**src/rtl/ones_density_monitor_pkg.sv**
```systemverilog
// Shared types for the ones-density monitor: FSM states, sample kinds and
// the header fields carried in front of each event timestamp.
package ones_mon_pkg;

    typedef enum logic [1:0] {
        NORMAL  = 2'd0,
        PENDING = 2'd1,
        ALARM   = 2'd2,
        RECOVER = 2'd3
    } mon_state_e;

    typedef enum logic [1:0] {
        NONE = 2'd0,
        LOW  = 2'd1,
        HIGH = 2'd2
    } ones_kind_e;

    // Event word is {hdr, ts}; hdr sits in the top three bits.
    typedef struct packed {
        logic       rise;
        ones_kind_e kind;
    } evt_hdr_t;

endpackage

```
**src/rtl/ones_density_monitor_if.sv**
```systemverilog
// Valid/ready event stream leaving the monitor: {rise, kind, ts}.
interface ones_density_monitor_if #(
    parameter int TS_W = 16
) ();
    logic              evt_valid;
    logic              evt_ready;
    logic [TS_W+2:0]   evt_data;

    modport master (output evt_valid, output evt_data, input evt_ready);
    modport slave  (input evt_valid, input evt_data, output evt_ready);
endinterface

```
**src/rtl/ones_density_monitor_evt_fifo.sv**
```systemverilog
// Two-entry valid/ready FIFO; head is held in a register so rdata is stable
// until popped. A push into a full FIFO is only taken alongside a pop.
module mon_evt_fifo #(
    parameter int W = 19
) (
    input  logic         clk,
    input  logic         rst_n,
    input  logic         flush,
    input  logic         push,
    input  logic [W-1:0] wdata,
    output logic         full,
    output logic         valid,
    input  logic         ready,
    output logic [W-1:0] rdata
);
    logic [1:0]   cnt_q, cnt_d;
    logic [W-1:0] head_q, head_d;
    logic [W-1:0] tail_q, tail_d;
    logic         valid_q, valid_d;
    logic         rd, wr;

    always_comb begin
        cnt_d  = cnt_q;
        head_d = head_q;
        tail_d = tail_q;
        rd     = valid_q && ready;
        wr     = push && ((cnt_q != 2'd2) || rd);
        if (flush) begin
            cnt_d = 2'd0;
        end else begin
            unique case ({wr, rd})
                2'b11: begin
                    if (cnt_q == 2'd1) begin
                        head_d = wdata;
                    end else begin
                        head_d = tail_q;
                        tail_d = wdata;
                    end
                end
                2'b01: begin
                    head_d = tail_q;
                    cnt_d  = cnt_q - 2'd1;
                end
                2'b10: begin
                    if (cnt_q == 2'd0) head_d = wdata;
                    else               tail_d = wdata;
                    cnt_d = cnt_q + 2'd1;
                end
                default: ;
            endcase
        end
        valid_d = (cnt_d != 2'd0);
    end

    always_ff @(posedge clk or negedge rst_n) begin
        if (!rst_n) begin
            cnt_q   <= 2'd0;
            head_q  <= '0;
            tail_q  <= '0;
            valid_q <= 1'b0;
        end else begin
            cnt_q   <= cnt_d;
            head_q  <= head_d;
            tail_q  <= tail_d;
            valid_q <= valid_d;
        end
    end

    assign full  = (cnt_q == 2'd2);
    assign valid = valid_q;
    assign rdata = head_q;

endmodule

```
**src/rtl/ones_density_monitor.sv**
```systemverilog
// Classifies popcount samples against [thr_lo, thr_hi], debounces an alarm,
// logs timestamped rise/fall events and keeps min/max/alarm statistics.
module ones_density_monitor
    import ones_mon_pkg::*;
#(
    parameter int ONES_W    = 8,
    parameter int TRIP_CNT  = 4,
    parameter int CLEAR_CNT = 8,
    parameter int TS_W      = 16
) (
    input  logic                 clk,
    input  logic                 rst_n,
    input  logic                 ones_valid,
    input  logic [ONES_W-1:0]    ones,
    input  logic [ONES_W-1:0]    thr_lo,
    input  logic [ONES_W-1:0]    thr_hi,
    input  logic                 clear,
    output logic                 alarm,
    output logic [1:0]           alarm_kind,
    ones_density_monitor_if.master evt,
    output logic                 evt_ovf,
    output logic [ONES_W-1:0]    min_ones,
    output logic [ONES_W-1:0]    max_ones,
    output logic [TS_W-1:0]      alarm_count
);
    localparam int RUN_MAX = (TRIP_CNT > CLEAR_CNT) ? TRIP_CNT : CLEAR_CNT;
    localparam int RUN_W   = $clog2(RUN_MAX + 1);
    localparam logic [RUN_W-1:0] TRIP_R  = RUN_W'(TRIP_CNT);
    localparam logic [RUN_W-1:0] CLEAR_R = RUN_W'(CLEAR_CNT);

    function automatic ones_kind_e classify(input logic [ONES_W-1:0] v,
                                            input logic [ONES_W-1:0] lo,
                                            input logic [ONES_W-1:0] hi);
        if (v < lo) return LOW;
        if (v > hi) return HIGH;
        return NONE;
    endfunction

    function automatic logic [TS_W-1:0] sat_inc(input logic [TS_W-1:0] v);
        return (v == '1) ? v : v + TS_W'(1);
    endfunction

    mon_state_e          state_q, state_d;
    ones_kind_e          kind_q, kind_d, cls;
    logic [RUN_W-1:0]    run_q, run_d, run_inc;
    logic [TS_W-1:0]     ts_q, ts_d;
    logic [TS_W-1:0]     acnt_q, acnt_d;
    logic [ONES_W-1:0]   min_q, min_d, max_q, max_d;
    logic                alarm_q, alarm_d, ovf_q, ovf_d;
    logic [1:0]          akind_q, akind_d;
    logic                push_req, pop, fifo_full;
    evt_hdr_t            push_hdr;

    always_comb begin
        state_d  = state_q;
        kind_d   = kind_q;
        run_d    = run_q;
        ts_d     = ts_q;
        acnt_d   = acnt_q;
        min_d    = min_q;
        max_d    = max_q;
        ovf_d    = ovf_q;
        push_req = 1'b0;
        push_hdr = '{rise: 1'b0, kind: NONE};
        cls      = classify(ones, thr_lo, thr_hi);
        run_inc  = run_q + RUN_W'(1);
        pop      = evt.evt_valid && evt.evt_ready;

        if (clear) begin
            state_d = NORMAL;
            kind_d  = NONE;
            run_d   = '0;
            acnt_d  = '0;
            min_d   = '1;
            max_d   = '0;
            ovf_d   = 1'b0;
        end else if (ones_valid) begin
            ts_d = ts_q + TS_W'(1);
            if (ones < min_q) min_d = ones;
            if (ones > max_q) max_d = ones;
            unique case (state_q)
                NORMAL: begin
                    if (cls != NONE) begin
                        kind_d = cls;
                        if (TRIP_CNT == 1) begin
                            state_d  = ALARM;
                            push_req = 1'b1;
                            push_hdr = '{rise: 1'b1, kind: cls};
                            acnt_d   = sat_inc(acnt_q);
                        end else begin
                            state_d = PENDING;
                            run_d   = RUN_W'(1);
                        end
                    end
                end
                PENDING: begin
                    if (cls == NONE) begin
                        state_d = NORMAL;
                        kind_d  = NONE;
                        run_d   = '0;
                    end else if (cls != kind_q) begin
                        kind_d = cls;
                        run_d  = RUN_W'(1);
                    end else if (run_inc == TRIP_R) begin
                        state_d  = ALARM;
                        run_d    = '0;
                        push_req = 1'b1;
                        push_hdr = '{rise: 1'b1, kind: cls};
                        acnt_d   = sat_inc(acnt_q);
                    end else begin
                        run_d = run_inc;
                    end
                end
                ALARM: begin
                    if (cls != NONE) begin
                        kind_d = cls;
                    end else if (CLEAR_CNT == 1) begin
                        state_d  = NORMAL;
                        kind_d   = NONE;
                        push_req = 1'b1;
                        push_hdr = '{rise: 1'b0, kind: kind_q};
                    end else begin
                        state_d = RECOVER;
                        run_d   = RUN_W'(1);
                    end
                end
                RECOVER: begin
                    if (cls != NONE) begin
                        state_d = ALARM;
                        kind_d  = cls;
                        run_d   = '0;
                    end else if (run_inc == CLEAR_R) begin
                        state_d  = NORMAL;
                        kind_d   = NONE;
                        run_d    = '0;
                        push_req = 1'b1;
                        push_hdr = '{rise: 1'b0, kind: kind_q};
                    end else begin
                        run_d = run_inc;
                    end
                end
                default: ;
            endcase
        end

        // A full queue without a same-cycle pop cannot take the new event.
        if (!clear && push_req && fifo_full && !pop) ovf_d = 1'b1;

        alarm_d = (state_d == ALARM) || (state_d == RECOVER);
        akind_d = (state_d == NORMAL) ? 2'd0 : kind_d;
    end

    always_ff @(posedge clk or negedge rst_n) begin
        if (!rst_n) begin
            state_q <= NORMAL;
            kind_q  <= NONE;
            run_q   <= '0;
            ts_q    <= '0;
            acnt_q  <= '0;
            min_q   <= '1;
            max_q   <= '0;
            ovf_q   <= 1'b0;
            alarm_q <= 1'b0;
            akind_q <= 2'd0;
        end else begin
            state_q <= state_d;
            kind_q  <= kind_d;
            run_q   <= run_d;
            ts_q    <= ts_d;
            acnt_q  <= acnt_d;
            min_q   <= min_d;
            max_q   <= max_d;
            ovf_q   <= ovf_d;
            alarm_q <= alarm_d;
            akind_q <= akind_d;
        end
    end

    mon_evt_fifo #(.W(TS_W + 3)) u_fifo (
        .clk   (clk),
        .rst_n (rst_n),
        .flush (clear),
        .push  (push_req),
        .wdata ({push_hdr, ts_q}),
        .full  (fifo_full),
        .valid (evt.evt_valid),
        .ready (evt.evt_ready),
        .rdata (evt.evt_data)
    );

    assign alarm       = alarm_q;
    assign alarm_kind  = akind_q;
    assign evt_ovf     = ovf_q;
    assign min_ones    = min_q;
    assign max_ones    = max_q;
    assign alarm_count = acnt_q;

endmodule

```
**src/flat_wrapper.sv**
```systemverilog
// flat-port wrapper written by rule: the top's interface ports become plain ports
module ones_density_monitor_flat import ones_mon_pkg::*;
#(
    parameter int ONES_W    = 8,
    parameter int TRIP_CNT  = 4,
    parameter int CLEAR_CNT = 8,
    parameter int TS_W      = 16
)
  (clk, rst_n, ones_valid, ones, thr_lo, thr_hi, clear, alarm, alarm_kind, evt_ovf, min_ones, max_ones, alarm_count, evt_evt_valid, evt_evt_data, evt_evt_ready);
  ones_density_monitor_if #(.TS_W(TS_W)) evt_i ();
  input  logic clk;
  input  logic rst_n;
  input  logic ones_valid;
  input  logic [ONES_W-1:0] ones;
  input  logic [ONES_W-1:0] thr_lo;
  input  logic [ONES_W-1:0] thr_hi;
  input  logic clear;
  output logic alarm;
  output logic [1:0] alarm_kind;
  output logic evt_ovf;
  output logic [ONES_W-1:0] min_ones;
  output logic [ONES_W-1:0] max_ones;
  output logic [TS_W-1:0] alarm_count;
  output wire logic [$bits(evt_i.evt_valid)-1:0] evt_evt_valid;
  output wire logic [$bits(evt_i.evt_data)-1:0] evt_evt_data;
  input wire logic [$bits(evt_i.evt_ready)-1:0] evt_evt_ready;
  assign evt_evt_valid = evt_i.evt_valid;
  assign evt_evt_data = evt_i.evt_data;
  assign evt_i.evt_ready = evt_evt_ready;
  ones_density_monitor #(.ONES_W(ONES_W), .TRIP_CNT(TRIP_CNT), .CLEAR_CNT(CLEAR_CNT), .TS_W(TS_W)) u_core (.clk(clk), .rst_n(rst_n), .ones_valid(ones_valid), .ones(ones), .thr_lo(thr_lo), .thr_hi(thr_hi), .clear(clear), .alarm(alarm), .alarm_kind(alarm_kind), .evt(evt_i), .evt_ovf(evt_ovf), .min_ones(min_ones), .max_ones(max_ones), .alarm_count(alarm_count));
endmodule
```
**config.mk**
```make
export PLATFORM = ihp-sg13g2
export DESIGN_NAME = ones_density_monitor_flat
export DESIGN_NICKNAME = d
export VERILOG_FILES = /design/src/rtl/ones_density_monitor_pkg.sv /design/src/rtl/ones_density_monitor_if.sv /design/src/rtl/ones_density_monitor_evt_fifo.sv /design/src/rtl/ones_density_monitor.sv /design/src/flat_wrapper.sv
export SDC_FILE = /design/constraint.sdc
export NUM_CORES = 1
export LEC_CHECK = 0
export ABC_AREA = 1
export BUFFER_PORTS_ARGS = -buffer_cell sg13g2_buf_2
export CAP_MARGIN = 10
export CELL_PAD_IN_SITES_DETAIL_PLACEMENT = 1
export CELL_PAD_IN_SITES_GLOBAL_PLACEMENT = 1
export CORE_MARGIN = 22
export CORE_UTILIZATION = 49
export CTS_BUF_LIST = sg13g2_buf_4 sg13g2_buf_8
export CTS_CLUSTER_DIAMETER = 150
export DETAILED_ROUTE_END_ITERATION = 8
export PLACE_DENSITY = 0.95
export SYNTH_ARGS = -nofsm -noshare
export SYNTH_HDL_FRONTEND = slang
export SYNTH_HIERARCHICAL = 1
export SYNTH_SLANG_ARGS = --single-unit
```
**constraint.sdc**
```tcl
create_clock -name clk -period 5.1 [get_ports clk]
set_clock_uncertainty 0.1 [all_clocks]
set_input_delay 0.51 -clock clk [delete_from_list [all_inputs] [get_ports clk]]
set_output_delay 0.51 -clock clk [all_outputs]
set_load 0.02 [all_outputs]
```
==> metrics.md, run 1 <==
| Metric | Value |
|---|---|
| Placeable Area | `0.0209 mm²` |
| Hold EP | `u_core/ts_q[15]` |
| Io pins | `85` |
| Total of max-cap violations | `0` |
| Hold Crit Start | `u_core/ts_q[15]` |
| Post-Syn Area | `0.0104 mm²` |
| Pin count of the biggest net entering global routing | `17` |
| R2R Setup Slk | `2.43 ns` |
| Clock Latency Late Sink | `0.23 ns` |
| Lkg Pwr | `532 nW` |
| Final Setup Violations | `0` |
| DRT Wirelength | `roughly 21000 µm` |
| Starting Density | `49.8%` |
| Clk root buf | `buf_8` |
| P&R area growth vs syn | `11.7%` |
| Ranking of synthesized cells by area | `dfrbpq_1 47%, nand2_1 12%, nand3_1 6.8%` |
| Hold Violations, Final | `0` |
| Post-CTS Resized | `0` |
| Peak Freq | `325 MHz` |
| PortBufs | `84` |
| Cells after synthesis | `752` |
| Setup total negative slack | `0 ns` |
| First-pass GRT wire length | `roughly 34000 µm` |
| Pins over their fanout limit | `1` |
| Final Max Slew Viols | `0` |
| Nets | `904` |
| Max Fanout on Critical Path | `8` |
| Syn_nets | `approximately 800` |
| Crit. End Element | `flop` |
| Reg2Reg Launch Point | `u_core/run_q[0]` |
| Total grt overflow | `0` |
| DIE HEIGHT | `about 190 µm` |
| CTS Hold Bufs | `0` |
| CTS Buf Count | `17` |
| Crit start category | `input pin` |
| Post-route design area | `0.0116 mm²` |
| ANT cells | `0` |
| Tmin final | `3.07 ns` |
| Worst-Margin Slew | `0.416 ns` |
| Largest area contributor in the netlist | `dfrbpq_1` |
| Top-area cell type share of the netlist area | `47.1%` |
| Top cells by count, synth | `177 x nand2_1, 104 x inv_1, 100 x dfrbpq_1, 78 x nand3_1, 63 x o21ai_1` |
| VDD IR-drop max | `approximately 3400 µV` |
| WHS Path Cells | `1` |
| CP Data Arrival Time | `3.08 ns` |
| CP Class | `in2reg` |
| Placed instance area | `0.0112 mm²` |
| Final HPWL DP | `roughly 17000 µm` |
| Share of layout cells above drive strength 1 | `18.0%` |
| Via count of the first global-routing pass | `5359` |
| Num tapcells | `0` |
| Req. time, crit path | `5.10 ns` |
| Overall routing resource usage | `approximately 8.1%` |
| First DRT Iteration DRCs | `261` |
| Hold WC Path Type | `reg2reg` |
| Worst Reg-to-Reg Cells | `16` |
| RR Endpoint | `u_core/u_fifo/tail_q[2]` |
| DRC | `0` |
| TritonCTS clock tree | `built` |
| Pre-antenna DRT Iters | `4` |
| Clk pin slew, worst setup/hold paths | `0.03 ns` |
| Synth Register Bits | `100` |
| Row cnt | `38` |
| Die span in x | `between 150 and 200 µm` |
| Worst-case clock buffer depth | `2` |
| Setup Buffers After CTS | `0` |
| Main synth FF type | `dfrbpq_1` |
| DR vias/cell | `5.72` |
| Gpl congestion | `0.520` |
| Final period utilization | `between 60% and 70%` |
| Status | `finished, violations left` |
| Number of clock sinks | `100` |
| Max_slew headroom | `83.4%` |
| Via total after detailed routing | `5062` |
| Detail Route Antenna Nets | `0` |
| Most numerous cell in the Yosys netlist | `nand2_1` |
| Yosys warns | `5` |
| Power per standard cell area | `~180 mW/mm²` |
| Mean post-synth cell area | `13.8 µm²` |
| Drt wl/cell | `24.2 µm` |
| RSZ-0062 raised after global routing | `no` |
| Initial antenna violation count | `0` |
| CTS H-Tree Depth | `4` |
| Register area share after synthesis | `47.1%` |
| Failing checks | `max-fanout violations` |
| Die ar. | `0.0360 mm²` |
| Synth unique cells | `30` |
[metal layers]
layer / vias to the layer above / track usage, % / wire, µm
Metal1: 2709 / - / -
Metal2: 2279 / 21.2 / 12000
Metal3: 74 / 12.2 / 9010
Metal4: 0 / 0.0996 / 471
Metal5: - / 0 / 0
[cell type report]
type	count	area, µm²
fillers	1536	9270
flip-flops and latches	100	4900
multi-input cells	512	4480
repair buffers	129	1090
inverters	115	682
clock buffers	17	401
clock inverters	12	65.3
[sequential cells by signal (all words and copies together), names as in the netlist, 2 cells and up]
| name | count |
|---|---|
| u_core/alarm_kind | 2 |
| u_core/max_ones | 8 |
| u_core/u_fifo/cnt_q | 2 |
| u_core/u_fifo/rdata | 19 |
| u_core/ts_q | 16 |
| u_core/min_ones | 8 |
| u_core/run_q | 4 |
| u_core/u_fifo/tail_q | 19 |
| u_core/alarm_count | 16 |
| u_core/kind_q | 2 |
[per-stage QoR]
stage | utilization [%] | setup slack [ns] | hold WS (ns) | power (mW) | std cells
2_1_floorplan | - | 2.75 | 0.160 | 1.48 | 752
3_3_place_gp | 53.4 | 2.07 | 0.171 | 1.59 | 856
3_5_place_dp | 53.4 | 1.86 | 0.176 | 1.61 | 856
4_1_cts | 55.6 | 2.08 | 0.185 | 2.07 | 885
5_1_grt | 55.6 | 1.84 | 0.198 | 2.14 | 885
6_report | 55.6 | 2.03 | 0.180 | 2.05 | 885
[power breakdown]
part / internal (mW) / switching (mW)
logic: 0.128 / 0.212
clock network: 0.250 / 0.208
registers: 1.21 / 0.0485
[cells by family after synthesis]
group / after synthesis / share of synthesized area [%]
AO/OA/AOI/OAI: 88 / 7.92
buffers and inverters: 140 / 9.82
XOR/XNOR: 20 / 2.79
flip-flops: 100 / 47.1
AND/OR/NAND/NOR: 404 / 32.4
[critical path, stage by stage]
cell	delay, ns
buf_2	0.11
inv_8	0.04
nor2_1	0.04
nor2_1	0.06
nand2_1	0.06
nand2_1	0.05
nand2_2	0.05
nand2_1	0.05
nand2_2	0.05
nand2_2	0.04
nand2_2	0.13
xnor2_1	0.19
nor3_1	0.17
nand3_1	0.17
nand2_1	0.16
nand3b_1	0.12
nand2_1	0.06
nand2_1	0.05
nand2_1	0.09
buf_1	0.17
buf_1	0.18
buf_1	0.18
buf_1	0.19
nand2_1	0.09
o21ai_1	0.04
[cells in the final DEF, fill, tap and decap left out]
cell type / instances
inv_8: 2
and2_1: 2
nor3_2: 3
a21oi_1: 14
nand4_1: 4
nor2b_1: 10
xor2_1: 9
buf_1: 45
buf_2: 84
a22oi_1: 9
o21ai_1: 63
a21o_1: 1
inv_1: 116
nand2_2: 40
nand2_1: 177
nand3_1: 78
dfrbpq_1: 100
nor2_1: 59
nor4_1: 2
inv_2: 5
or3_1: 1
nand2b_1: 2
buf_8: 17
xnor2_1: 11
nor3_1: 20
nor2b_2: 3
nand3b_1: 3
a21oi_2: 1
inv_4: 4
[how the worst max path moves through the flow]
stage,startpoint,endpoint,slack [ns],depth (start not counted)
6_report,ones[2],u_core/u_fifo/tail_q[2],2.03,25
5_1_grt,ones[3],u_core/u_fifo/tail_q[0],1.84,24
4_1_cts,ones[2],u_core/u_fifo/tail_q[1],2.08,25
3_5_place_dp,ones[2],u_core/u_fifo/tail_q[2],1.86,25
3_3_place_gp,ones[2],u_core/u_fifo/tail_q[1],2.07,25
2_1_floorplan,ones[2],u_core/u_fifo/rdata[0],2.75,22
(Power assumes the default switching activity.)
==> inputs of run 2 (changes only) <==
CORE_UTILIZATION = 41   (was 49)
PLACE_DENSITY = 0.88   (was 0.95)
clock period = 2.6 ns   (was 5.1 ns; I/O delays follow)
==> run 2 against run 1 <==
Compared with the run above: the run still ends with max-fanout violations unresolved; combinational power rose by 98%; core utilization fell by 8.1 points; flip-flop and latch count did not move; register-to-register slack got worse by 2.0 ns; routed wire length rose by 0.27%; cell area rose by 0.59%; first-iteration DRC count fell by 14%.
==> metrics.md, run 2 (synthesis gave the netlist of run 1 again) <==
| Metric | Value |
|---|---|
| Status | `finished, violations left` |
| Failing checks | `max-fanout violations` |
| Peak Freq | `about 430 MHz` |
| Req. time, crit path | `2.59 ns (-2.51 ns)` |
| Fillers | `1803 (+17%)` |
| Max Fanout on Critical Path | `7 (-1)` |
| P&R area growth vs syn | `12.4%` |
| Reg2Reg Launch Point | `u_core/run_q[0]` |
| Highest-count cells in the layout ignoring fill and taps | `177 x nand2_1, 116 x inv_1, 100 x dfrbpq_1` |
| Final Max Slew Viols | `0 (unchanged)` |
| Starting Density | `42.2% (-7.5 points)` |
| Row cnt | `41 (+7.9%)` |
| PortBufs | `84 (unchanged)` |
| Via count of the first global-routing pass | `5449 (+1.7%)` |
| Post-CTS Resized | `0 (unchanged)` |
| Overall routing resource usage | `7.12% (-0.99 points)` |
| First-pass GRT wire length | `34700 µm (+0.86%)` |
| Max incr delay on CP | `0.18 ns (about the same)` |
| Crit-path cells | `buf_2, inv_2, nand2_1, o21ai_1, nor2_1, nand3b_1, nor2b_1, nand2b_1, nand2_2, inv_1, nand3_1, nand3b_1, nand2_1, nand3b_1, nand2_1, nand2_1, nand2_1, buf_2, buf_1, nand2_1, o21ai_1` |
| Critical path launch point | `ones[3]` |
| Total of max-cap violations | `0 (unchanged)` |
| CTS Hold Bufs | `0 (unchanged)` |
| TritonCTS clock tree | `built` |
| VDD IR-drop max | `14100 µV (+310%)` |
| DRC | `0 (unchanged)` |
| Routed wl Metal4 | `48 µm (-90%)` |
| Pre-antenna DRT Iters | `4 (unchanged)` |
| Clock Latency Late Sink | `0.24 ns (about the same)` |
| Metal3 WL | `9450 µm (+4.8%)` |
| CP Data Arrival Time | `2.34 ns (-0.74 ns)` |
| Tmin final | `between 2 and 2.5 ns` |
| Crit. End Element | `flop` |
| CTS H-Tree Depth | `4 (unchanged)` |
| Clk root buf | `buf_8` |
| Lkg Pwr | `771 nW (+45%)` |
| CTS Buf Count | `17 (unchanged)` |
| Total grt overflow | `0 (unchanged)` |
| Gpl congestion | `0.544 (+4.8%)` |
| WL Metal2 | `12000 µm (+0.37%)` |
| Worst-case clock buffer depth | `2 (unchanged)` |
| Detail Route Antenna Nets | `0 (unchanged)` |
| Io pins | `85 (unchanged)` |
| DR vias/cell | `5.58 (-2.4%)` |
| Final Setup Violations | `0 (unchanged)` |
| Power per standard cell area | `344 mW/mm² (+95%)` |
| ANT cells | `0 (unchanged)` |
| Post-Place Cells | `860 (+0.47%)` |
| CP most frequent cell | `nand2_1` |
| Die ar. | `0.0413 mm² (+15%)` |
| Via total after detailed routing | `4964 (-1.9%)` |
| Number of clock sinks | `100 (unchanged)` |
| Fin util | `47.5% (-8.1 points)` |
| Die span in x | `203 µm (+7.2%)` |
| Pins over their fanout limit | `1 (unchanged)` |
| Num tapcells | `0 (unchanged)` |
| Worst-Margin Slew | `0.487 ns (+0.0709 ns)` |
| Final Power | `4.02 mW (+96%)` |
| Crit start category | `input pin` |
| Pin count of the biggest net entering global routing | `17 (unchanged)` |
| Hold Crit Start | `ones[0]` |
| Final worst setup slack | `0.250 ns (-1.78 ns)` |
| Final period utilization | `between 90% and 100%` |
| RSZ-0062 raised after global routing | `no` |
| Pre-CTS WS | `0.0601 ns (-1.80 ns)` |
| CP Class | `in2reg` |
| DRT Wirelength | `21500 µm (+0.27%)` |
| First DRT Iteration DRCs | `224 (-14%)` |
| Hold WC Path Type | `in2reg` |
| Share of layout cells above drive strength 1 | `18.6% (+0.59 points)` |
| Drt wl/cell | `24.2 µm (-0.18%)` |
| Final HPWL DP | `17300 µm (+2.4%)` |
| Setup Buffers After CTS | `0 (unchanged)` |
| Hold Violations, Final | `0 (unchanged)` |
| Initial antenna violation count | `0 (unchanged)` |
| Setup total negative slack | `0 ns (unchanged)` |
| Slowest CP cell | `nand3b_1` |
| Max_slew headroom | `80.6% (-2.8 points)` |
| Post-layout instance count excluding filler cells | `889 (+0.45%)` |
| Placeable Area | `0.0246 mm² (+18%)` |
| DIE HEIGHT | `203 µm (+7.2%)` |
| Clk pin slew, worst setup/hold paths | `0.03 ns (about the same)` |
| Nets | `908 (+0.44%)` |
| Most common cell after layout, fill and taps aside | `nand2_1` |
==> run 2: per-stage QoR <==
step,cell area [µm²],hold WS (ns)
4_1_cts,11700,0.105
2_1_floorplan,10400,0.160
5_1_grt,11700,0.108
6_report,11700,0.130
3_3_place_gp,11200,0.170
3_5_place_dp,11200,0.174
==> run 2: final timing paths <==
check	slack [ns]	end	cells after the start
worst max-delay path	0.25	u_core/u_fifo/tail_q[5]	21
worst min-delay path	0.13	u_core/max_ones[0]	3
worst max register to register	0.40	u_core/u_fifo/tail_q[5]	14
worst min register to register	0.18	u_core/ts_q[15]	1
max in group asynchronous	1.44	u_core/ts_q[10]	4
min in group asynchronous	0.18	u_core/alarm_count[0]	1
==> run 2: area by class of cell <==
cell class | count | area [µm²] | area share, %
Clock inverter | 12 | 65.3 | 0.559
Multi-Input combinational cell | 512 | 4480 | 38.3
Timing Repair Buffer | 133 | 1160 | 9.91
Inverter | 115 | 682 | 5.84
Sequential cell | 100 | 4900 | 41.9
Clock buffer | 17 | 401 | 3.43
==> run 2: critical path, delay by kind of cell <==
kind	cells	cell delay, ns
AO/OA/AOI/OAI	2	0.11
buffers and inverters	5	0.50
AND/OR/NAND/NOR	14	1.48
==> run 2: power by group <==
| group | internal, mW | switching (mW) | total (mW) |
|---|---|---|---|
| logic | 0.252 | 0.420 | 0.673 |
| registers | 2.36 | 0.0955 | 2.46 |
| clock network | 0.491 | 0.397 | 0.889 |
==> run 2: routing by layer <==
layer   part of all wire (%)  track usage, %  vias to the layer above
Metal3                    44            11.4                       21
Metal5                     0               0                        -
Metal2                    56            17.8                     2226
Metal1                     -               -                     2717
Metal4                  0.22               0                        0
==> inputs of run 3 (changes only) <==
PLACE_DENSITY = not set   (was 0.88)
PLACE_DENSITY_LB_ADDON = 0.12   (was not set)
SLEW_MARGIN = 25   (was not set)
==> run 3 against run 2 <==
Compared with the run above: flip-flop and latch count unchanged; cell area increased by 0.33%; highest routed layer unchanged; combinational power barely moved; sequential share of layout area fell by 0.14 points; via count is 3.1% higher; total power barely moved; clock-buffer cell count did not move; sequential power about the same; largest cell class unchanged; the run still ends with max-fanout violations unresolved; die area did not move.
==> metrics.md, run 3 (synthesis gave the netlist of run 1 again) <==
| Metric | Value |
|---|---|
| P_sw | `0.908 mW (-0.48%)` |
| CTS H-Tree Depth | `4 (unchanged)` |
| Final Setup Violations | `0 (unchanged)` |
| CP most frequent cell | `nand2_1` |
| Final HPWL DP | `17600 µm (+1.7%)` |
| Hold WC Path Type | `in2reg` |
| Slowest CP cell | `nand3b_1` |
| Detail Route Antenna Nets | `0 (unchanged)` |
| Nets | `914 (+0.66%)` |
| Max incr delay on CP | `0.17 ns (about the same)` |
| CP Class | `in2reg` |
| Cell Int Power | `3.11 mW (about the same)` |
| Overall routing resource usage | `7.29% (+0.16 points)` |
| Io pins | `85 (unchanged)` |
| WL Metal2 | `12000 µm (+0.23%)` |
| CTS Buf Count | `17 (unchanged)` |
| Final worst setup slack | `0.232 ns (-0.0180 ns)` |
| Num tapcells | `0 (unchanged)` |
| Hold Violations, Final | `0 (unchanged)` |
| Lkg Pwr | `767 nW (-0.62%)` |
| P&R area growth vs syn | `12.7%` |
| Failing checks | `max-fanout violations` |
| Post-layout instance count excluding filler cells | `895 (+0.67%)` |
| Initial antenna violation count | `0 (unchanged)` |
| Combinational power share | `16.7% (about the same)` |
| Number of clock sinks | `100 (unchanged)` |
| Via count of the first global-routing pass | `5544 (+1.7%)` |
| RSZ-0062 raised after global routing | `no` |
| Pin count of the biggest net entering global routing | `17 (unchanged)` |
| Highest-count cells in the layout ignoring fill and taps | `177 x nand2_1, 116 x inv_1, 100 x dfrbpq_1` |
| Clk root buf | `buf_8` |
| Pre-antenna DRT Iters | `4 (unchanged)` |
| Max Fanout on Critical Path | `8 (+1)` |
| Final Max Slew Viols | `0 (unchanged)` |
| Status | `finished, violations left` |
| DR vias/cell | `5.72 (+2.4%)` |
| Die ar. | `0.0413 mm² (unchanged)` |
| Drt wl/cell | `24.2 µm (+0.16%)` |
| Worst-case clock buffer depth | `2 (unchanged)` |
| Total grt overflow | `0 (unchanged)` |
| Worst-Margin Slew | `0.353 ns (-0.134 ns)` |
| Die span in x | `203 µm (unchanged)` |
| Crit-path cells | `buf_2, inv_4, nand2_1, nor2b_1, nand2_1, nor2b_2, nor2b_1, nand2b_1, nand2_2, inv_1, nand3_1, nand3b_1, nand2_1, nand3b_1, nand2_1, nand2_1, inv_1, buf_2, nand3_1, nand2_1` |
| Row cnt | `41 (unchanged)` |
| Max_slew headroom | `85.9% (+5.4 points)` |
| VDD IR-drop max | `4050 µV (-71%)` |
| Post-Place Cells | `866 (+0.70%)` |
| Gpl congestion | `0.522 (-4.1%)` |
| Routed wl Metal4 | `274 µm (+470%)` |
| Total of max-cap violations | `0 (unchanged)` |
| Via total after detailed routing | `5117 (+3.1%)` |
| DRC | `0 (unchanged)` |
| Pins over their fanout limit | `1 (unchanged)` |
| Share of layout cells above drive strength 1 | `18.7% (+0.099 points)` |
| Clock Latency Late Sink | `0.23 ns (about the same)` |
| PortBufs | `84 (unchanged)` |
| Starting Density | `42.2% (unchanged)` |
| Sw frac | `22.6% (-0.097 points)` |
| ANT cells | `0 (unchanged)` |
| CP Data Arrival Time | `2.38 ns (+0.04 ns)` |
| Crit. End Element | `flop` |
| Most common cell after layout, fill and taps aside | `nand2_1` |
| Clk pwr share | `22.0% (about the same)` |
| First-pass GRT wire length | `35600 µm (+2.6%)` |
| Final Power | `4.02 mW (about the same)` |
| DRT Wirelength | `21700 µm (+0.84%)` |
| Power per standard cell area | `343 mW/mm² (-0.38%)` |
| Reg power frac | `61.3% (about the same)` |
| DIE HEIGHT | `203 µm (unchanged)` |
| First DRT Iteration DRCs | `188 (-16%)` |
| Req. time, crit path | `2.61 ns (+0.02 ns)` |
| Tmin final | `2.37 ns (+0.0180 ns)` |
| Peak Freq | `422 MHz (-0.76%)` |
| TritonCTS clock tree | `built` |
| Placeable Area | `0.0246 mm² (unchanged)` |
| Final period utilization | `91.1% (+0.69 points)` |
| Crit start category | `input pin` |
| Metal3 WL | `9380 µm (-0.77%)` |
| Clk pin slew, worst setup/hold paths | `0.04 ns (about the same)` |
| Pre-CTS WS | `-0.00345 ns (-0.0636 ns)` |
| CTS Hold Bufs | `0 (unchanged)` |
==> run 3: critical path, delay by kind of cell <==
family / cells / cell delay [ns]
buffers and inverters: 5 / 0.51
AND/OR/NAND/NOR: 15 / 1.61
==> run 3: power by group through the flow <==
stage / clock network [mW] / logic, mW / registers, mW
global route: 0.971 / 0.761 / 2.49
detailed placement: 0 / 0.680 / 2.49
global placement: 0 / 0.662 / 2.48
finish: 0.885 / 0.672 / 2.46
floorplan: 0 / 0.374 / 2.54
CTS: 0.912 / 0.685 / 2.47
==> run 3: worst paths after layout <==
path	startpoint	endpoint	slack, ns	cells past startpoint
setup reg to reg	u_core/run_q[0]	u_core/u_fifo/rdata[11]	0.36	13
hold / removal	ones[0]	u_core/max_ones[0]	0.12	3
max in group asynchronous	rst_n	u_core/max_ones[3]	1.44	4
min in group asynchronous	rst_n	u_core/evt_ovf	0.31	2
setup / recovery	ones[7]	u_core/u_fifo/rdata[11]	0.23	20
hold reg to reg	u_core/ts_q[15]	u_core/ts_q[15]	0.19	1
==> run 3: what timing repair did <==
action                     4_1_cts  5_1_grt
setup buffers                    0        0
gates resized for setup          0        3
setup endpoints to repair        0       16
==> run 3: per-stage QoR <==
| stage | hold WS, ns | util (%) | instance area [µm²] | setup TNS (ns) |
|---|---|---|---|---|
| floorplan | 0.160 | - | 10400 | 0 |
| global placement | 0.173 | 45.7 | 11200 | 0 |
| detailed placement | 0.176 | 45.7 | 11200 | -0.00592 |
| CTS | 0.0988 | 47.6 | 11700 | 0 |
| global route | 0.101 | 47.6 | 11700 | 0 |
| finish | 0.122 | 47.6 | 11700 | 0 |
==> run 3: metal layers <==
layer   track usage, %  share of wire, %  up-vias
Metal1               -                 -     2730
Metal2            18.4                55     2333
Metal3            11.5                43       54
Metal4               0               1.3        0
Metal5               0                 0        -
==> run 3: final cells by class <==
| cell class | count | area, µm² |
|---|---|---|
| clock buffers | 17 | 401 |
| clock inverters | 12 | 65.3 |
| fillers | 1817 | 12900 |
| inverters | 115 | 682 |
| multi-input cells | 512 | 4490 |
| flip-flops and latches | 100 | 4900 |
| repair buffers | 139 | 1190 |
